The PDK used here is IHP SG13G2 with a modified .lib file: the timing, capacitance and power values were changed, while the .lef, .gds and wire RC files are unchanged. All results below are for the modified .lib, and differ from what the original PDK gives.

### config.mk
export PLATFORM = ihp-sg13g2
export DESIGN_NAME = axi_lite_write_arbiter
export DESIGN_NICKNAME = d
export VERILOG_FILES = /design/src/rtl/axi_lite_write_arbiter.sv
export SDC_FILE = /design/constraint.sdc
export NUM_CORES = 1
export LEC_CHECK = 0
export BUFFER_PORTS_ARGS = -buffer_cell sg13g2_buf_2
export CAP_MARGIN = 25
export CORE_MARGIN = 24
export CORE_UTILIZATION = 23
export DETAILED_ROUTE_END_ITERATION = 12
export LIB_FILES = /design/modified/sg13g2_stdcell_typ_1p20V_25C.lib
export MAX_ROUTING_LAYER = Metal4
export SYNTH_ARGS = -nofsm -noshare
export SYNTH_HDL_FRONTEND = slang
export SYNTH_SLANG_ARGS = --single-unit
export TNS_END_PERCENT = 50
### constraint.sdc
create_clock -name ACLK -period 0.9 [get_ports ACLK]
set_input_delay 0.045 -clock ACLK [delete_from_list [all_inputs] [get_ports ACLK]]
set_output_delay 0.045 -clock ACLK [all_outputs]
set_load 0.03 [all_outputs]
### src/rtl/axi_lite_write_arbiter.sv
// rtl/axi_lite_write_arbiter.sv - two-requester round-robin arbiter issuing single AXI4-Lite writes
module axi_lite_write_arbiter #(
  parameter int ADDR_W = 32,
  parameter int DATA_W = 32
) (
  input  logic                ACLK,
  input  logic                ARESET,
  input  logic                req0_valid,
  input  logic [ADDR_W-1:0]   req0_addr,
  input  logic [DATA_W-1:0]   req0_data,
  input  logic [DATA_W/8-1:0] req0_strb,
  output logic                req0_ready,
  output logic                req0_done,
  input  logic                req1_valid,
  input  logic [ADDR_W-1:0]   req1_addr,
  input  logic [DATA_W-1:0]   req1_data,
  input  logic [DATA_W/8-1:0] req1_strb,
  output logic                req1_ready,
  output logic                req1_done,
  output logic [1:0]          resp,
  output logic                AWVALID,
  input  logic                AWREADY,
  output logic [ADDR_W-1:0]   AWADDR,
  output logic                WVALID,
  input  logic                WREADY,
  output logic [DATA_W-1:0]   WDATA,
  output logic [DATA_W/8-1:0] WSTRB,
  input  logic                BVALID,
  output logic                BREADY,
  input  logic [1:0]          BRESP
);

  typedef enum logic [1:0] {IDLE, XFER, RESP} state_t;

  state_t state, state_nxt;
  logic   ptr;
  logic   gnt;
  logic   sel;
  logic   capture;
  logic   b_fire;
  logic   aw_pend;
  logic   w_pend;

  assign AWVALID = aw_pend;
  assign WVALID  = w_pend;

  always_ff @(posedge ACLK) begin
    if (ARESET) state <= IDLE;
    else        state <= state_nxt;
  end

  // Ready is combinational so the grant pulse lands in the capture cycle itself.
  always_comb begin
    state_nxt  = state;
    sel        = 1'b0;
    capture    = 1'b0;
    b_fire     = 1'b0;
    req0_ready = 1'b0;
    req1_ready = 1'b0;
    BREADY     = 1'b0;
    case (state)
      IDLE: begin
        if (!ARESET && (req0_valid || req1_valid)) begin
          sel        = (req0_valid && req1_valid) ? ptr : req1_valid;
          capture    = 1'b1;
          req0_ready = !sel;
          req1_ready = sel;
          state_nxt  = XFER;
        end
      end
      XFER: begin
        if ((!aw_pend || AWREADY) && (!w_pend || WREADY)) state_nxt = RESP;
      end
      RESP: begin
        BREADY = 1'b1;
        if (BVALID) begin
          b_fire    = 1'b1;
          state_nxt = IDLE;
        end
      end
      default: state_nxt = IDLE;
    endcase
  end

  // Bus registers are only reloaded on capture, which keeps them stable until RESP exits.
  always_ff @(posedge ACLK) begin
    if (ARESET) begin
      ptr       <= 1'b0;
      gnt       <= 1'b0;
      aw_pend   <= 1'b0;
      w_pend    <= 1'b0;
      AWADDR    <= '0;
      WDATA     <= '0;
      WSTRB     <= '0;
      resp      <= 2'b00;
      req0_done <= 1'b0;
      req1_done <= 1'b0;
    end else begin
      req0_done <= 1'b0;
      req1_done <= 1'b0;
      if (capture) begin
        gnt     <= sel;
        aw_pend <= 1'b1;
        w_pend  <= 1'b1;
        AWADDR  <= sel ? req1_addr : req0_addr;
        WDATA   <= sel ? req1_data : req0_data;
        WSTRB   <= sel ? req1_strb : req0_strb;
      end else begin
        if (aw_pend && AWREADY) aw_pend <= 1'b0;
        if (w_pend && WREADY)   w_pend  <= 1'b0;
      end
      if (b_fire) begin
        resp      <= BRESP;
        req0_done <= !gnt;
        req1_done <= gnt;
        ptr       <= !gnt;
      end
    end
  end

endmodule
### ihp-sg13g2_excerpts/config.mk
# Some lines of ihp-sg13g2/config.mk
# A value set with ?= is a default, which the design's own settings replace.
export DONT_USE_CELLS += \
sg13g2_lgcp_1 \
sg13g2_sighold \
sg13g2_slgcp_1 \
sg13g2_dfrbp_2
export IO_PLACER_V ?= Metal2
export IO_PLACER_H ?= Metal3
export CORE_MARGIN ?= 17.5
export PLACE_DENSITY ?= 0.65
export MIN_ROUTING_LAYER    ?= Metal2
export MAX_ROUTING_LAYER    ?= Metal5
### ihp-sg13g2_excerpts/tech.lef
# Some lines of ihp-sg13g2/lef/sg13g2_tech.lef
LAYER Metal2
  TYPE ROUTING ;
  DIRECTION VERTICAL ;
  PITCH 0.48 ;
  WIDTH 0.20 ;
END Metal2
LAYER Metal3
  TYPE ROUTING ;
  DIRECTION HORIZONTAL ;
  PITCH 0.42 ;
  WIDTH 0.20 ;
END Metal3
LAYER Metal4
  TYPE ROUTING ;
  DIRECTION VERTICAL ;
  PITCH 0.48 ;
  WIDTH 0.20 ;
END Metal4
LAYER Metal5
  TYPE ROUTING ;
  DIRECTION HORIZONTAL ;
  PITCH 0.42 ;
  WIDTH 0.20 ;
END Metal5
# Some lines of ihp-sg13g2/lef/sg13g2_stdcell.lef
SITE CoreSite
  CLASS CORE ;
  SIZE 0.48 BY 3.78 ;
END CoreSite
### ihp-sg13g2_excerpts/setRC.tcl
# Some lines of ihp-sg13g2/setRC.tcl
# kohm/um and pF/um, for estimates until the routed wires are extracted.
set_layer_rc -layer Metal2 -resistance 2.53519E-03 -capacitance 1.69121E-04
set_layer_rc -layer Metal3 -resistance 1.54329E-03 -capacitance 1.82832E-04
set_layer_rc -layer Metal4 -resistance 6.31424E-04 -capacitance 1.66454E-04
set_layer_rc -layer Metal5 -resistance 6.84051E-04 -capacitance 8.57431E-05
set_wire_rc -signal -resistance 2.07259E-03 -capacitance 1.73072E-04
set_wire_rc -clock -resistance 2.48603E-03 -capacitance 1.44812E-04
### ihp-sg13g2_excerpts/modified/cells.lib
/* modified .lib: these are not the original PDK's values */
/* An excerpt, not the whole library; the values are the modified ones that the flow read. It holds,
   for a selection of cell families, the type with the most total area after synthesis of run 1. It
   also covers part of the worst setup path after layout of run 1. Delay tables are given for some
   arcs of that path, cut to the rows and columns near its slews and loads. Where several tables fit
   an arc's edges, the slowest sets its delay; tables that set no delay on this path are left out.
   The other tables are samples, cut to their first index points. Other cells, attributes and tables
   are omitted. */
/* /design/modified/sg13g2_stdcell_typ_1p20V_25C.lib (modified) */
library (sg13g2_stdcell_typ_1p20V_25C) {
  delay_model : table_lookup;
  capacitive_load_unit (1,pf);
  leakage_power_unit : "1pW";
  time_unit : "1ns";
  voltage_unit : "1V";
  nom_voltage : 1.2;
  power_lut_template (POWER_7x7ds1) {
    variable_1 : input_transition_time;
    variable_2 : total_output_net_capacitance;
  }
  lu_table_template (TIMING_DELAY_7x7ds1) {
    variable_1 : input_net_transition;
    variable_2 : total_output_net_capacitance;
  }
  power_lut_template (passive_POWER_7x1ds1) {
    variable_1 : input_transition_time;
  }
  cell (sg13g2_a21oi_1) {
    area : 9.072;
    pin (Y) {
      direction : "output";
      function : "!((A1*A2)+B1)";
      timing () {
        related_pin : "B1";
        timing_sense : negative_unate;
        timing_type : combinational;
        when : "(A1 * !A2)";
        cell_rise (TIMING_DELAY_7x7ds1) {
          index_1 ("0.0186, 0.0966");
          index_2 ("0.001, 0.0234, 0.039");
          values ( \
            "0.0340739, 0.136969, 0.206714", \
            "0.0550351, 0.164102, 0.234038" \
          );
        }
      }
    }
    pin (A1) {
      direction : "input";
      capacitance : 0.00316462;
    }
    pin (A2) {
      direction : "input";
      capacitance : 0.00320196;
    }
    pin (B1) {
      direction : "input";
      capacitance : 0.0030222;
    }
  }
  cell (sg13g2_a221oi_1) {
    area : 14.5152;
    cell_leakage_power : 91.5565;
    pin (Y) {
      direction : "output";
      function : "!((A1*A2)+(B1*B2)+C1)";
      internal_power () {
        related_pin : "C1";
        rise_power (POWER_7x7ds1) {
          index_1 ("0.0186, 0.0966");
          index_2 ("0.001, 0.0234");
          values ( \
            "0.00257997, 0.00279628", \
            "0.00248078, 0.00263084" \
          );
        }
      }
    }
    pin (A1) {
      direction : "input";
      capacitance : 0.00311488;
    }
    pin (A2) {
      direction : "input";
      capacitance : 0.00315259;
    }
    pin (B1) {
      direction : "input";
      capacitance : 0.00307076;
    }
    pin (B2) {
      direction : "input";
      capacitance : 0.00317162;
    }
    pin (C1) {
      direction : "input";
      capacitance : 0.0029987;
    }
  }
  cell (sg13g2_and2_1) {
    area : 9.072;
    cell_leakage_power : 111.464;
    pin (X) {
      direction : "output";
      function : "(A*B)";
      timing () {
        related_pin : "A";
        timing_sense : positive_unate;
        timing_type : combinational;
        cell_rise (TIMING_DELAY_7x7ds1) {
          index_1 ("0.0186, 0.0966");
          index_2 ("0.001, 0.0234, 0.039");
          values ( \
            "0.0649715, 0.13238, 0.175209", \
            "0.0965175, 0.16488, 0.207635" \
          );
        }
      }
    }
    pin (A) {
      direction : "input";
      capacitance : 0.00294937;
    }
    pin (B) {
      direction : "input";
      capacitance : 0.0029419;
    }
  }
  cell (sg13g2_buf_1) {
    area : 7.2576;
    cell_leakage_power : 89.3568;
    pin (X) {
      direction : "output";
      function : "A";
    }
    pin (A) {
      direction : "input";
      capacitance : 0.00237656;
    }
  }
  cell (sg13g2_buf_16) {
    area : 45.36;
    pin (X) {
      direction : "output";
      function : "A";
      timing () {
        related_pin : "A";
        timing_sense : positive_unate;
        timing_type : combinational;
        cell_fall (TIMING_DELAY_7x7ds1) {
          index_1 ("0.0186, 0.0966");
          index_2 ("0.001, 0.3744");
          values ( \
            "0.0599668, 0.123082", \
            "0.0951491, 0.159494" \
          );
        }
      }
    }
    pin (A) {
      direction : "input";
      capacitance : 0.0179024;
    }
  }
  cell (sg13g2_buf_4) {
    area : 14.5152;
    pin (X) {
      direction : "output";
      function : "A";
      timing () {
        related_pin : "A";
        timing_sense : positive_unate;
        timing_type : combinational;
        cell_fall (TIMING_DELAY_7x7ds1) {
          index_1 ("0.0186, 0.0966");
          index_2 ("0.001, 0.0936, 0.156");
          values ( \
            "0.0593224, 0.120314, 0.153956", \
            "0.0948528, 0.156802, 0.190594" \
          );
        }
      }
    }
    pin (A) {
      direction : "input";
      capacitance : 0.00388726;
    }
  }
  cell (sg13g2_buf_8) {
    area : 23.5872;
    pin (X) {
      direction : "output";
      function : "A";
      timing () {
        related_pin : "A";
        timing_sense : positive_unate;
        timing_type : combinational;
        cell_fall (TIMING_DELAY_7x7ds1) {
          index_1 ("0.0186, 0.0966, 0.174");
          index_2 ("0.001, 0.1872");
          values ( \
            "0.0598888, 0.122155", \
            "0.0951881, 0.158603", \
            "0.11869, 0.184161" \
          );
        }
      }
    }
    pin (A) {
      direction : "input";
      capacitance : 0.00899407;
    }
  }
  cell (sg13g2_dfrbpq_1) {
    area : 48.9888;
    cell_leakage_power : 612.619;
    pin (Q) {
      direction : "output";
      function : "IQ";
    }
    pin (CLK) {
      direction : "input";
      capacitance : 0.00290816;
      internal_power () {
        rise_power (passive_POWER_7x1ds1) {
          index_1 ("0.0186, 0.0966, 0.174");
          values ( \
            "0.00983165, 0.00948784, 0.00951134" \
          );
        }
      }
    }
    pin (D) {
      direction : "input";
      capacitance : 0.0014906;
    }
    pin (RESET_B) {
      direction : "input";
      capacitance : 0.00534099;
    }
    ff (IQ,IQN) {
      clear : "RESET_B'";
      clocked_on : "CLK";
      next_state : "D";
    }
  }
  cell (sg13g2_dfrbpq_2) {
    area : 50.8032;
    pin (Q) {
      direction : "output";
      function : "IQ";
      timing () {
        related_pin : "CLK";
        timing_sense : non_unate;
        timing_type : rising_edge;
        cell_fall (TIMING_DELAY_7x7ds1) {
          index_1 ("0.0186, 0.0966");
          index_2 ("0.001, 0.0468, 0.078");
          values ( \
            "0.228511, 0.313962, 0.361992", \
            "0.279991, 0.365343, 0.413426" \
          );
        }
      }
    }
    pin (CLK) {
      direction : "input";
      capacitance : 0.00291801;
    }
    pin (D) {
      direction : "input";
      capacitance : 0.00149444;
    }
    pin (RESET_B) {
      direction : "input";
      capacitance : 0.00538726;
    }
    ff (IQ,IQN) {
      clear : "RESET_B'";
      clocked_on : "CLK";
      next_state : "D";
    }
  }
  cell (sg13g2_inv_1) {
    area : 5.4432;
    cell_leakage_power : 41.5821;
    pin (Y) {
      direction : "output";
      function : "!(A)";
      timing () {
        related_pin : "A";
        timing_sense : negative_unate;
        timing_type : combinational;
        cell_rise (TIMING_DELAY_7x7ds1) {
          index_1 ("0.0186, 0.0966");
          index_2 ("0.001, 0.0234, 0.039");
          values ( \
            "0.0199478, 0.08235, 0.124293", \
            "0.0386384, 0.123558, 0.167172" \
          );
        }
      }
    }
    pin (A) {
      direction : "input";
      capacitance : 0.00260938;
    }
  }
  cell (sg13g2_mux2_1) {
    area : 18.144;
    cell_leakage_power : 150.267;
    pin (X) {
      direction : "output";
      function : "(!S*A0)+(S*A1)";
      timing () {
        related_pin : "A0";
        timing_sense : positive_unate;
        timing_type : combinational;
        cell_rise (TIMING_DELAY_7x7ds1) {
          index_1 ("0.0186, 0.0966, 0.174");
          index_2 ("0.001, 0.0234");
          values ( \
            "0.074652, 0.141382", \
            "0.108209, 0.175254", \
            "0.131045, 0.198933" \
          );
        }
      }
    }
    pin (A0) {
      direction : "input";
      capacitance : 0.00308641;
    }
    pin (A1) {
      direction : "input";
      capacitance : 0.00320192;
    }
    pin (S) {
      direction : "input";
      capacitance : 0.00560584;
    }
  }
  cell (sg13g2_nand2_1) {
    area : 7.2576;
    cell_leakage_power : 90.9951;
    pin (Y) {
      direction : "output";
      function : "!(A*B)";
      timing () {
        related_pin : "A";
        timing_sense : negative_unate;
        timing_type : combinational;
        cell_rise (TIMING_DELAY_7x7ds1) {
          index_1 ("0.0186, 0.0966, 0.174");
          index_2 ("0.001, 0.0234, 0.039");
          values ( \
            "0.0181744, 0.0694882, 0.104077", \
            "0.0349645, 0.10361, 0.139433", \
            "0.0433434, 0.130646, 0.170747" \
          );
        }
      }
      internal_power () {
        related_pin : "B";
        rise_power (POWER_7x7ds1) {
          index_1 ("0.0186, 0.0966, 0.174");
          index_2 ("0.001, 0.0234, 0.039");
          values ( \
            "0.00113171, 0.00121731, 0.00120299", \
            "0.0010432, 0.00113833, 0.00114134", \
            "0.0011107, 0.00110255, 0.00112408" \
          );
        }
      }
    }
    pin (A) {
      direction : "input";
      capacitance : 0.00274163;
    }
    pin (B) {
      direction : "input";
      capacitance : 0.00282921;
    }
  }
  cell (sg13g2_nor2_1) {
    area : 7.2576;
    cell_leakage_power : 102.825;
    pin (Y) {
      direction : "output";
      function : "!(A+B)";
    }
    pin (A) {
      direction : "input";
      capacitance : 0.0031319;
    }
    pin (B) {
      direction : "input";
      capacitance : 0.00300663;
    }
  }
  cell (sg13g2_nor3_2) {
    area : 16.3296;
    pin (Y) {
      direction : "output";
      function : "!(A+B+C)";
      timing () {
        related_pin : "B";
        timing_sense : negative_unate;
        timing_type : combinational;
        cell_rise (TIMING_DELAY_7x7ds1) {
          index_1 ("0.0186, 0.0966");
          index_2 ("0.001, 0.0468, 0.078");
          values ( \
            "0.0627566, 0.261313, 0.394446", \
            "0.0865663, 0.289533, 0.423192" \
          );
        }
      }
    }
    pin (A) {
      direction : "input";
      capacitance : 0.00593248;
    }
    pin (B) {
      direction : "input";
      capacitance : 0.00592435;
    }
    pin (C) {
      direction : "input";
      capacitance : 0.00573901;
    }
  }
  cell (sg13g2_o21ai_1) {
    area : 9.072;
    cell_leakage_power : 79.7832;
    pin (Y) {
      direction : "output";
      function : "!((A1+A2)*B1)";
      timing () {
        related_pin : "B1";
        timing_sense : negative_unate;
        timing_type : combinational;
        when : "(!A1 * A2)";
        cell_fall (TIMING_DELAY_7x7ds1) {
          index_1 ("0.0186, 0.0966, 0.174");
          index_2 ("0.001, 0.0234");
          values ( \
            "0.0372497, 0.153014", \
            "0.0626088, 0.201184", \
            "0.0760749, 0.242363" \
          );
        }
      }
    }
    pin (A1) {
      direction : "input";
      capacitance : 0.0034727;
    }
    pin (A2) {
      direction : "input";
      capacitance : 0.00344082;
    }
    pin (B1) {
      direction : "input";
      capacitance : 0.00330592;
    }
  }
  cell (sg13g2_tiehi) {
    area : 7.2576;
    cell_leakage_power : 47.6142;
    pin (L_HI) {
      direction : "output";
      function : "1";
    }
  }
}
Results with the modified .lib:
Use of the excerpt's cells after synthesis of run 1
{"lib_cell": "dfrbpq_1", "n": 78, "area_um2": 3821.1}
{"lib_cell": "a221oi_1", "n": 68, "area_um2": 987.0}
{"lib_cell": "a21oi_1", "n": 70, "area_um2": 635.0}
{"lib_cell": "nand2_1", "n": 71, "area_um2": 515.3}
{"lib_cell": "inv_1", "n": 71, "area_um2": 386.5}
{"lib_cell": "buf_1", "n": 23, "area_um2": 166.9}
{"lib_cell": "buf_4", "n": 6, "area_um2": 87.1}
{"lib_cell": "buf_8", "n": 2, "area_um2": 47.2}
{"lib_cell": "mux2_1", "n": 2, "area_um2": 36.3}
{"lib_cell": "nor2_1", "n": 5, "area_um2": 36.3}
{"lib_cell": "o21ai_1", "n": 4, "area_um2": 36.3}
{"lib_cell": "and2_1", "n": 2, "area_um2": 18.1}
{"lib_cell": "nor3_2", "n": 1, "area_um2": 16.3}
{"lib_cell": "tiehi", "n": 1, "area_um2": 7.3}
{"lib_cell": "types not in the excerpt (7)", "n": 23, "area_um2": 214.1}
{"lib_cell": "total", "n": 427, "area_um2": 7010.8}

Slew, load and delay along the final worst setup path of run 1
With extracted wires. A load is pins plus wire; the timer also models wire resistance, so a delay can differ from the table's value at that load.
{"block": "layout_launch", "path_type": "register -> register", "launch_clock_arrival_ns": 0.2864}
{"lib_cell": "dfrbpq_2", "arc": "CLK->Q", "edges": "rise->fall", "input_wire_delay_ns": 0.0000, "input_transition_ns": 0.0279, "fanout": 2, "output_load_pF": 0.0101, "arc_delay_ns": 0.2515}
{"lib_cell": "nor3_2", "arc": "B->Y", "edges": "fall->rise", "input_wire_delay_ns": 0.0001, "input_transition_ns": 0.0400, "fanout": 2, "output_load_pF": 0.0076, "arc_delay_ns": 0.0982}
{"lib_cell": "o21ai_1", "arc": "B1->Y", "edges": "rise->fall", "input_wire_delay_ns": 0.0001, "input_transition_ns": 0.0819, "fanout": 2, "output_load_pF": 0.0080, "arc_delay_ns": 0.0997}
{"lib_cell": "buf_4", "arc": "A->X", "edges": "fall->fall", "input_wire_delay_ns": 0.0000, "input_transition_ns": 0.0801, "fanout": 2, "output_load_pF": 0.0228, "arc_delay_ns": 0.1018}
{"lib_cell": "buf_1", "arc": "A->X", "edges": "fall->fall", "input_wire_delay_ns": 0.0002, "input_transition_ns": 0.0313, "fanout": 1, "output_load_pF": 0.0097, "arc_delay_ns": 0.0756}
{"lib_cell": "buf_8", "arc": "A->X", "edges": "fall->fall", "input_wire_delay_ns": 0.0001, "input_transition_ns": 0.0371, "fanout": 2, "output_load_pF": 0.0392, "arc_delay_ns": 0.0810}
{"lib_cell": "buf_16", "arc": "A->X", "edges": "fall->fall", "input_wire_delay_ns": 0.0004, "input_transition_ns": 0.0282, "fanout": 8, "output_load_pF": 0.0744, "arc_delay_ns": 0.0753}
{"lib_cell": "buf_8", "arc": "A->X", "edges": "fall->fall", "input_wire_delay_ns": 0.0039, "input_transition_ns": 0.0285, "fanout": 4, "output_load_pF": 0.0278, "arc_delay_ns": 0.0733}
{"lib_cell": "a21oi_1", "arc": "B1->Y", "edges": "fall->rise", "input_wire_delay_ns": 0.0000, "input_transition_ns": 0.0244, "fanout": 1, "output_load_pF": 0.0108, "arc_delay_ns": 0.0810}
{"lib_cell": "a221oi_1", "arc": "B2->Y", "edges": "rise->fall", "input_wire_delay_ns": 0.0002, "input_transition_ns": 0.0866, "fanout": 1, "output_load_pF": 0.0048, "arc_delay_ns": 0.0716}
{"block": "layout_path_end", "t_arrival_ns": 1.3006, "required_ns": 1.0154, "slack_ns": -0.2852}

Results with the modified .lib:
==> results of run 1 <==
==> Yosys cell counts <==
library cell | count | area share (%)
a21oi_1 | 70 | 9.1
a221oi_1 | 68 | 14
a22oi_1 | 1 | 0.15
and2_1 | 2 | 0.26
buf_1 | 23 | 2.4
buf_2 | 11 | 1.4
buf_4 | 6 | 1.2
buf_8 | 2 | 0.67
dfrbpq_1 | 78 | 55
inv_1 | 71 | 5.5
mux2_1 | 2 | 0.52
nand2_1 | 71 | 7.3
nand2b_1 | 3 | 0.39
nand3_1 | 1 | 0.13
nand3b_1 | 1 | 0.18
nor2_1 | 5 | 0.52
nor2b_1 | 4 | 0.52
nor3_1 | 2 | 0.26
nor3_2 | 1 | 0.23
o21ai_1 | 4 | 0.52
tiehi | 1 | 0.10
==> layer usage <==
layer	vias to the layer above	global-route usage (%)	wire length, µm
Metal2	2247	19.09	15370
Metal4	0	0.9867	1556
Metal1	2504	-	-
Metal3	158	9.505	10050
Metal5	-	-	0
==> cell type report <==
class	count	area, µm²
multi-input combinational	235	2439
fill	1666	15690
sequential	78	3827
tie	78	566.1
clock buffer	32	861.8
timing repair buffer	453	5864
inverter	71	388.3
==> cells in the final DEF (no fill, tap or decap), types with 2 or more instances in the layout <==
| cell | count |
|---|---|
| nor2b_1 | 4 |
| dlygate4sd3_1 | 139 |
| buf_8 | 33 |
| mux2_1 | 2 |
| dfrbpq_1 | 75 |
| nor3_2 | 2 |
| nor2_1 | 4 |
| o21ai_1 | 4 |
| nand2b_1 | 2 |
| buf_1 | 51 |
| buf_16 | 24 |
| buf_4 | 11 |
| inv_1 | 70 |
| a21oi_2 | 4 |
| a221oi_1 | 68 |
| tiehi | 78 |
| a21oi_1 | 66 |
| dfrbpq_2 | 3 |
| buf_2 | 227 |
| nand2_1 | 70 |
==> flip-flops by register name, summed over array words and instances, names as in the netlist <==
signal,cells
WVALID,1
req1_done,1
ptr,1
WDATA,32
AWADDR,32
resp,2
gnt,1
WSTRB,4
state,2
req0_done,1
AWVALID,1
==> stage by stage <==
stage	power [µW]	hold slack (ns)	util [%]	TNS (ns)	worst slack, ns
detailed placement	6320	0.2172	34.64	-9.362	-0.1763
floorplan	5582	0.1545	-	-3.426	-0.05096
CTS	9968	0.002293	45.69	-14.53	-0.2745
global placement	6296	0.2141	34.64	-8.730	-0.1518
finish	10050	0.02200	47.05	-15.51	-0.2852
global route	10500	0.01130	47.05	-20.59	-0.3558
==> critical path, cell delays in order, from the launching register on <==
cell      delay, ns
dfrbpq_2       0.25
nor3_2         0.10
o21ai_1        0.10
buf_4          0.10
buf_1          0.08
buf_8          0.08
buf_16         0.08
buf_8          0.07
a21oi_1        0.08
a221oi_1       0.07
==> repair_timing <==
| action | in CTS | in global routing |
|---|---|---|
| pin swaps | 4 | 31 |
| setup buffers | 7 | 5 |
| gates resized for setup | 16 | 42 |
| endpoints found under the setup margin | 76 | 80 |
| cloned | 0 | 0 |
| endpoints found under the hold margin | 71 | 0 |
| hold buffers | 139 | 0 |
==> power groups by stage <==
stage / clock network [µW] / logic (µW) / registers [µW]
6_report: 3260 / 2080 / 4720
5_1_grt: 3510 / 2250 / 4740
4_1_cts: 3350 / 1900 / 4710
3_5_place_dp: 0 / 1570 / 4750
3_3_place_gp: 0 / 1560 / 4730
2_1_floorplan: 0 / 531 / 5050
==> logic make-up (layout without fill, tap and decap cells) <==
| kind of cell | after synthesis | in the layout | share of synthesized area, % |
|---|---|---|---|
| other | 1 | 78 | 0.1035 |
| flip-flops | 78 | 78 | 54.50 |
| multiplexers | 2 | 2 | 0.5176 |
| buffers and inverters | 113 | 556 | 11.23 |
| AND/OR/NAND/NOR | 90 | 90 | 9.834 |
| AO/OA/AOI/OAI | 143 | 143 | 23.81 |
==> worst min path at each step <==
stage / start / to / slack (ns)
2_1_floorplan: req1_addr[0] / AWADDR[0] / 0.15
3_3_place_gp: req1_addr[14] / AWADDR[14] / 0.21
3_5_place_dp: req1_addr[5] / AWADDR[5] / 0.22
4_1_cts: BRESP[0] / resp[0] / 0.002
5_1_grt: BRESP[1] / resp[1] / 0.01
6_report: BRESP[1] / resp[1] / 0.02
==> metrics, run 1 <==
post-route ant nets 0; crit path time final 1.185 ns; WP data required 1.02 ns; DR pass1 iterations 4; max-fanout violation count 1; Non-Filler Instances 947; Avg Vias per Cell 5.184; Clock Sinks 78; final setup fails 77; min-delay worst type in -> reg; CTS clk-pin slew, worst paths 0.03 ns; origin of the critical flop-to-flop path state[0]; detailed placement HPWL 18470 µm; Starting Density 23.65%; vias in the first global route 5059; Final #Nets 1079; DRC Markers 0; area added between synthesis and finish 98.91%; Worst Setup SP state[0]; # diodes 0; grt ovf 0; fmax 0.8437 GHz; cell area after placement 10270 µm²; hold path depth 3; R2R depth 9; crit-path max FO 8; Logic pwr share 20.7%; H-tree Lvls 4; clk_skew 0.003695 ns; gpl congestion 0.6941; core box area 29640 µm²; max_slew headroom 93.13%; final period utilization 131.7%; max-cap violation count 0; CTS root buf buf_8; Leakage Power 0.9327 µW; status finished with violations; Clock power frac 32.4%; Psw 2566 µW; Final Cell Area 13950 µm²; drt total wl 26970 µm; CTS Buf Count 17; placed cell count 766; switching share of power 25.52%; Max clock buf depth 2; initial antenna violation count 0; CTS tree done; width of the die 222.6 µm; Fin. Hold Viols 0; sequential-to-total area share from yosys stat 54.50%; Final WS setup -0.2852 ns; DR iter-0 viols 302; startpoint types register; global-route usage over all layers 9.830%; Syn Std Cell Area 7011 µm²; Worst Max-Slew Pin Slew 0.1722 ns; global-route wire length before repair 37990 µm; worst vdd ir 0.006128 V; Synth Warn # 1; total number of vias 4909; failing checks max-fanout violations, negative setup slack; reg2reg end AWADDR[27]; share of cells above drive strength 1 32.63%; #FFs+latches synth 78; worst skew pair latency 0.29 ns; Worst Path Class, Setup reg -> reg; io pins 222; Row Count 45; Flop pwr share 46.9%; tap cell count 0; Synth cell types 21; die footprint 49550 µm²; Synth Area per Inst 16.42 µm²; RSZ-0062 raised after global routing yes; PwrDens 720.8 nW/µm²; Setup crit end AWADDR[27]; Final Max Slew Viols 0; I/O Buffers 221; worst reg2reg setup slack -0.29 ns; Crit. End Element register; Internal 7486 µW; average wire per standard cell 28.48 µm; pin count of the biggest net entering global routing 17; data arrival time of the critical path 1.30 ns; die extent in y 222.6 µm; Syn Inst Count 427
No activity file was read; power rests on OpenSTA's default activity.
==> inputs of run 2 (changes only) <==
REMOVE_ABC_BUFFERS = 1   (was unset)
clock period = 1.4 ns   (was 0.9 ns; I/O delays follow)
Results with the modified .lib:
==> run 2 against run 1 <==
The run ends with max-fanout violations unresolved. Clock power shrank 39%. Final area shrank 6.9%. Clock skew grew 0.0049 ns. Largest cell class unchanged. Largest power group unchanged. Highest routed layer unchanged.
==> metrics, run 2 (synthesis gave the netlist of run 1 again) <==
status finished with violations; failing checks max-fanout violations; post-route ant nets 0; commonest non-fill, non-tap cell in the layout buf_2; pin count of the biggest net entering global routing 17; CTS clk-pin slew, worst paths 0.03 ns; die footprint 49550 µm²; DR iter-0 viols 260; Row Count 45; global-route usage over all layers 9.825%; die extent in y 222.6 µm; Fin. Hold Viols 0; fmax 0.7636 GHz; final period utilization 93.54%; core box area 29640 µm²; WP data required 1.33 ns; min-delay worst type in -> reg; DR pass1 iterations 4; CTS tree done; Worst path max stage delay 0.26 ns; initial antenna violation count 0; # diodes 0; Crit. End Element output pin; CTS Buf Count 17; final setup fails 0; Worst Max-Slew Pin Slew 0.2478 ns; cell family with most CP delay buffers and inverters; crit path time final 1.310 ns; global-route wire length before repair 38170 µm; worst vdd ir 0.007224 V; vias in the first global route 5037; CTS root buf buf_8; PwrDens 477.2 nW/µm²; drt total wl 26590 µm; Setup crit end req0_ready; Regs by FF count AWADDR (32), WDATA (32), WSTRB (4); I/O Buffers 221; worst reg2reg setup slack 0.13 ns; area added between synthesis and finish 85.27%; worst path cell trace nor3_2 -> o21ai_1 -> buf_2 -> buf_8 -> buf_8 -> buf_8 -> nor2_2 -> buf_2; data arrival time of the critical path 1.24 ns; routing usage on Metal3 10.49%; RSZ-0062 raised after global routing no; max-fanout violation count 1; io pins 222; worst skew pair latency 0.29 ns; busiest metal layer after global routing Metal2; Max clock buf depth 2; clk_skew 0.008546 ns; Worst Path Class, Setup reg -> out; crit-path max FO 8; grt ovf 0; total number of vias 4846; Starting Density 23.65%; Worst Setup SP state[1]; Metal2 global-route usage 18.23%; final hold slack 0.04797 ns; width of the die 222.6 µm; Crit path buffers/inverters 5; post-layout util 43.83%; Final #Nets 1064; tap cell count 0; origin of the critical flop-to-flop path state[1]; max-cap violation count 0; R2R depth 8; startpoint types register; detailed placement HPWL 18780 µm; Slowest-stage cell, CP dfrbpq_2; max_slew headroom 90.12%; H-tree Lvls 4; most frequent cells in the layout 233 x buf_2, 141 x dlygate4sd3_1, 78 x tiehi; average wire per standard cell 28.93 µm; Final Max Slew Viols 0; DRC Markers 0; most frequent CP cell buf_8; reg2reg end AWADDR[26]; Avg Vias per Cell 5.273; Leakage Power 0.9623 µW; Levels on crit path 8; Clock Sinks 78; gpl congestion 0.7090; share of cells above drive strength 1 28.94%; Metal4 usage 0.5651%
==> run 2: changes by cell type in the layout (fill, tap and decap cells not counted), sizes merged <==
| cell | change |
|---|---|
| dlygate4sd3 | +2 |
| buf | -30 |
==> run 2: through the flow <==
stage	setup slack [ns]	total power [µW]	setup TNS, ns	instance area, µm²	instances
final	0.09042	6198	0	12990	919
after global routing	0.008827	6464	0	12990	919
after CTS	0.009791	6209	0	12950	919
after detailed placement	0.05919	4003	0	9849	755
after global placement	0.1693	3992	0	9834	753
after floorplan	-3.459	3626	-237.09	7169	462
==> run 2: layout make-up <==
type	count	area (µm²)
Tie cell	78	566.1
Timing Repair Buffer	438	5046
Clock buffer	19	767.5
Multi-Input combinational cell	235	2399
Inverter	71	386.5
Fill cell	1730	16650
Sequential cell	78	3825
==> run 2: tightest hold or removal path: cells and delay by family <==
| family | cells | cell delay (ns) |
|---|---|---|
| buffers and inverters | 1 | 0.05 |
| muxes | 1 | 0.10 |
| and+or+nand+nor | 1 | 0.06 |
==> run 2: how the worst min path moves through the flow <==
stage / start / to / slack [ns] / cells past startpoint
after detailed placement: req1_data[24] / WDATA[24] / 0.24 / 3
final: BRESP[1] / resp[1] / 0.05 / 3
after CTS: BRESP[0] / resp[0] / 0.03 / 3
after global routing: BRESP[1] / resp[1] / 0.04 / 3
after floorplan: ARESET / gnt / 0.13 / 1
after global placement: req1_addr[20] / AWADDR[20] / 0.24 / 3
==> run 2: what timing repair did <==
item,in CTS,in global routing
setup buffers,4,2
hold buffers,141,0
setup endpoints to repair,1,10
hold endpoints to repair,72,0
pin swaps,1,1
resized for setup,4,5
==> run 2: per-layer routing <==
| metal | share of wire, % | wire [µm] |
|---|---|---|
| Metal5 | 0 | 0 |
| Metal2 | 53 | 14100 |
| Metal3 | 41 | 10910 |
| Metal4 | 5.9 | 1575 |
==> run 2: power by group <==
group / switching (µW) / internal, µW
clock: 796 / 1200
sequential: 76.2 / 2960
combinational: 715 / 453
total: 1590 / 4610
==> inputs of run 3 (changes only) <==
CORE_MARGIN = 20   (was 24)
Results with the modified .lib:
==> run 3 against run 2 <==
The run still ends with max-fanout violations unresolved. Maximum frequency decreased by 0.30%. First-iteration DRC count up 24%. Global-route usage increased by 0.51 points. Register-to-register slack worse by 0.04 ns. Sequential share of layout area about the same. Total power barely moved. Critical path type is now reg -> reg. Largest cell class unchanged.
==> metrics, run 3 (synthesis gave the netlist of run 1 again) <==
final setup fails 0; Final #Nets 1062; worst path cell trace nor3_2 -> o21ai_1 -> buf_8 -> buf_2 -> buf_1 -> buf_1 -> a221oi_1; # diodes 0; drt total wl 25710 µm; die extent in y 214.6 µm; io pins 222; crit-path max FO 8; Worst Path Class, Setup reg -> reg; initial antenna violation count 0; global-route usage over all layers 10.33%; average wire per standard cell 28.04 µm; routed wire length on Metal3 10710 µm; PwrDens 477.1 nW/µm²; pin count of the biggest net entering global routing 17; total number of vias 4837; DRC Markers 0; Non-Filler Instances 917; clk_skew 0.008175 ns; Leakage Power 0.9591 µW; most frequent CP cell buf_1; vias in the first global route 4965; Worst path max stage delay 0.26 ns; area added between synthesis and finish 85.30%; CTS clk-pin slew, worst paths 0.03 ns; Place WS 0.1080 ns; CTS root buf buf_8; Fin. Hold Viols 0; Final Max Slew Viols 0; share of cells above drive strength 1 29.33%; Setup crit end AWADDR[14]; die footprint 46050 µm²; width of the die 214.6 µm; final period utilization 93.83%; detailed placement HPWL 18220 µm; I/O Buffers 221; startpoint types register; failing checks max-fanout violations; Starting Density 23.65%; min-delay worst type in -> reg; core box area 29640 µm²; busiest metal layer after global routing Metal2; CTS tree done; Avg Vias per Cell 5.275; setup TNS 0 ns; DR iter-0 viols 322; routing usage on Metal3 10.97%; WP data required 1.49 ns; fill count 1748; CTS Buf Count 17; placed cell count 751; worst vdd ir 0.004085 V; fmax 0.7613 GHz; Metal4 usage 0.4073%; DR pass1 iterations 4; Metal2 global-route usage 19.43%; tap cell count 0; Crit. End Element register; data arrival time of the critical path 1.40 ns; Worst Max-Slew Pin Slew 0.2299 ns; global-route wire length before repair 37390 µm; R2R depth 7; grt ovf 0; crit path time final 1.314 ns; gpl congestion 0.7165; DRT Metal2 WL 13960 µm; max-cap violation count 0; Max clock buf depth 2; max-fanout violation count 1; commonest non-fill, non-tap cell in the layout buf_2; final hold slack 0.01896 ns; Row Count 45; H-tree Lvls 4; Regs by FF count AWADDR (32), WDATA (32), WSTRB (4); Final WS setup 0.08643 ns; worst skew pair latency 0.29 ns; RSZ-0062 raised after global routing no; origin of the critical flop-to-flop path state[0]; Clock Sinks 78; reg2reg end AWADDR[14]; status finished with violations; Metal4 wire len 1043 µm; Slowest-stage cell, CP dfrbpq_2; worst reg2reg setup slack 0.09 ns; post-route ant nets 0; most frequent cells in the layout 232 x buf_2, 139 x dlygate4sd3_1, 78 x tiehi; Worst Setup SP state[0]; max_slew headroom 90.83%
## run 3: cell types whose count changed in the layout (fill, tap and decap cells not counted), sizes merged
cell         change
dlygate4sd3      -2
## run 3: power by group
group | internal, µW | switching (µW)
logic | 459 | 710
clock network | 1200 | 795
registers | 2960 | 77.0
total | 4620 | 1580
## run 3: stage by stage
| step | util (%) | power, µW | area (µm²) |
|---|---|---|---|
| 6_report | 43.83 | 6198 | 12990 |
| 5_1_grt | 43.83 | 6477 | 12990 |
| 4_1_cts | 43.46 | 6212 | 12880 |
| 3_5_place_dp | 33.10 | 3997 | 9810 |
| 3_3_place_gp | 33.10 | 3984 | 9810 |
| 2_1_floorplan | - | 3626 | 7169 |
## run 3: critical path: cells and delay by family (launching register included)
kind	cells	cell delay, ns
buf+inv	4	0.44
compound gates	2	0.30
simple gates	1	0.11
flops	1	0.26
## run 3: repair_timing
action                                 in CTS  in global routing
resized for setup                           2                 13
endpoints found under the hold margin      71                  0
hold buffers                              139                  0
gates cloned                                0                  0
setup endpoints to repair                   1                 26
pin swaps                                   0                  7
setup buffers                               4                  5
## run 3: per-layer routing
| metal | share of wire [%] | vias up |
|---|---|---|
| Metal1 | - | 2455 |
| Metal5 | 0 | - |
| Metal4 | 4.1 | 0 |
| Metal2 | 54 | 2245 |
| Metal3 | 42 | 137 |
## run 3: worst min-delay path by stage
| stage | slack [ns] | cells after the start | start | end |
|---|---|---|---|---|
| 2_1_floorplan | 0.13 | 1 | ARESET | gnt |
| 3_3_place_gp | 0.24 | 3 | req1_addr[17] | AWADDR[17] |
| 3_5_place_dp | 0.24 | 3 | req1_strb[3] | WSTRB[3] |
| 4_1_cts | 0.002 | 3 | req0_data[14] | WDATA[14] |
| 5_1_grt | 0.006 | 3 | req0_data[14] | WDATA[14] |
| 6_report | 0.02 | 3 | req0_data[14] | WDATA[14] |
## run 3: layout make-up
type                    count  area, µm²  area share [%]
clock buffers              19      767.5           5.908
inverters                  71      386.5           2.975
multi-input cells         235       2404           18.51
flip-flops and latches     78       3825           29.44
tie cells                  78      566.1           4.358
repair buffers            436       5042           38.81
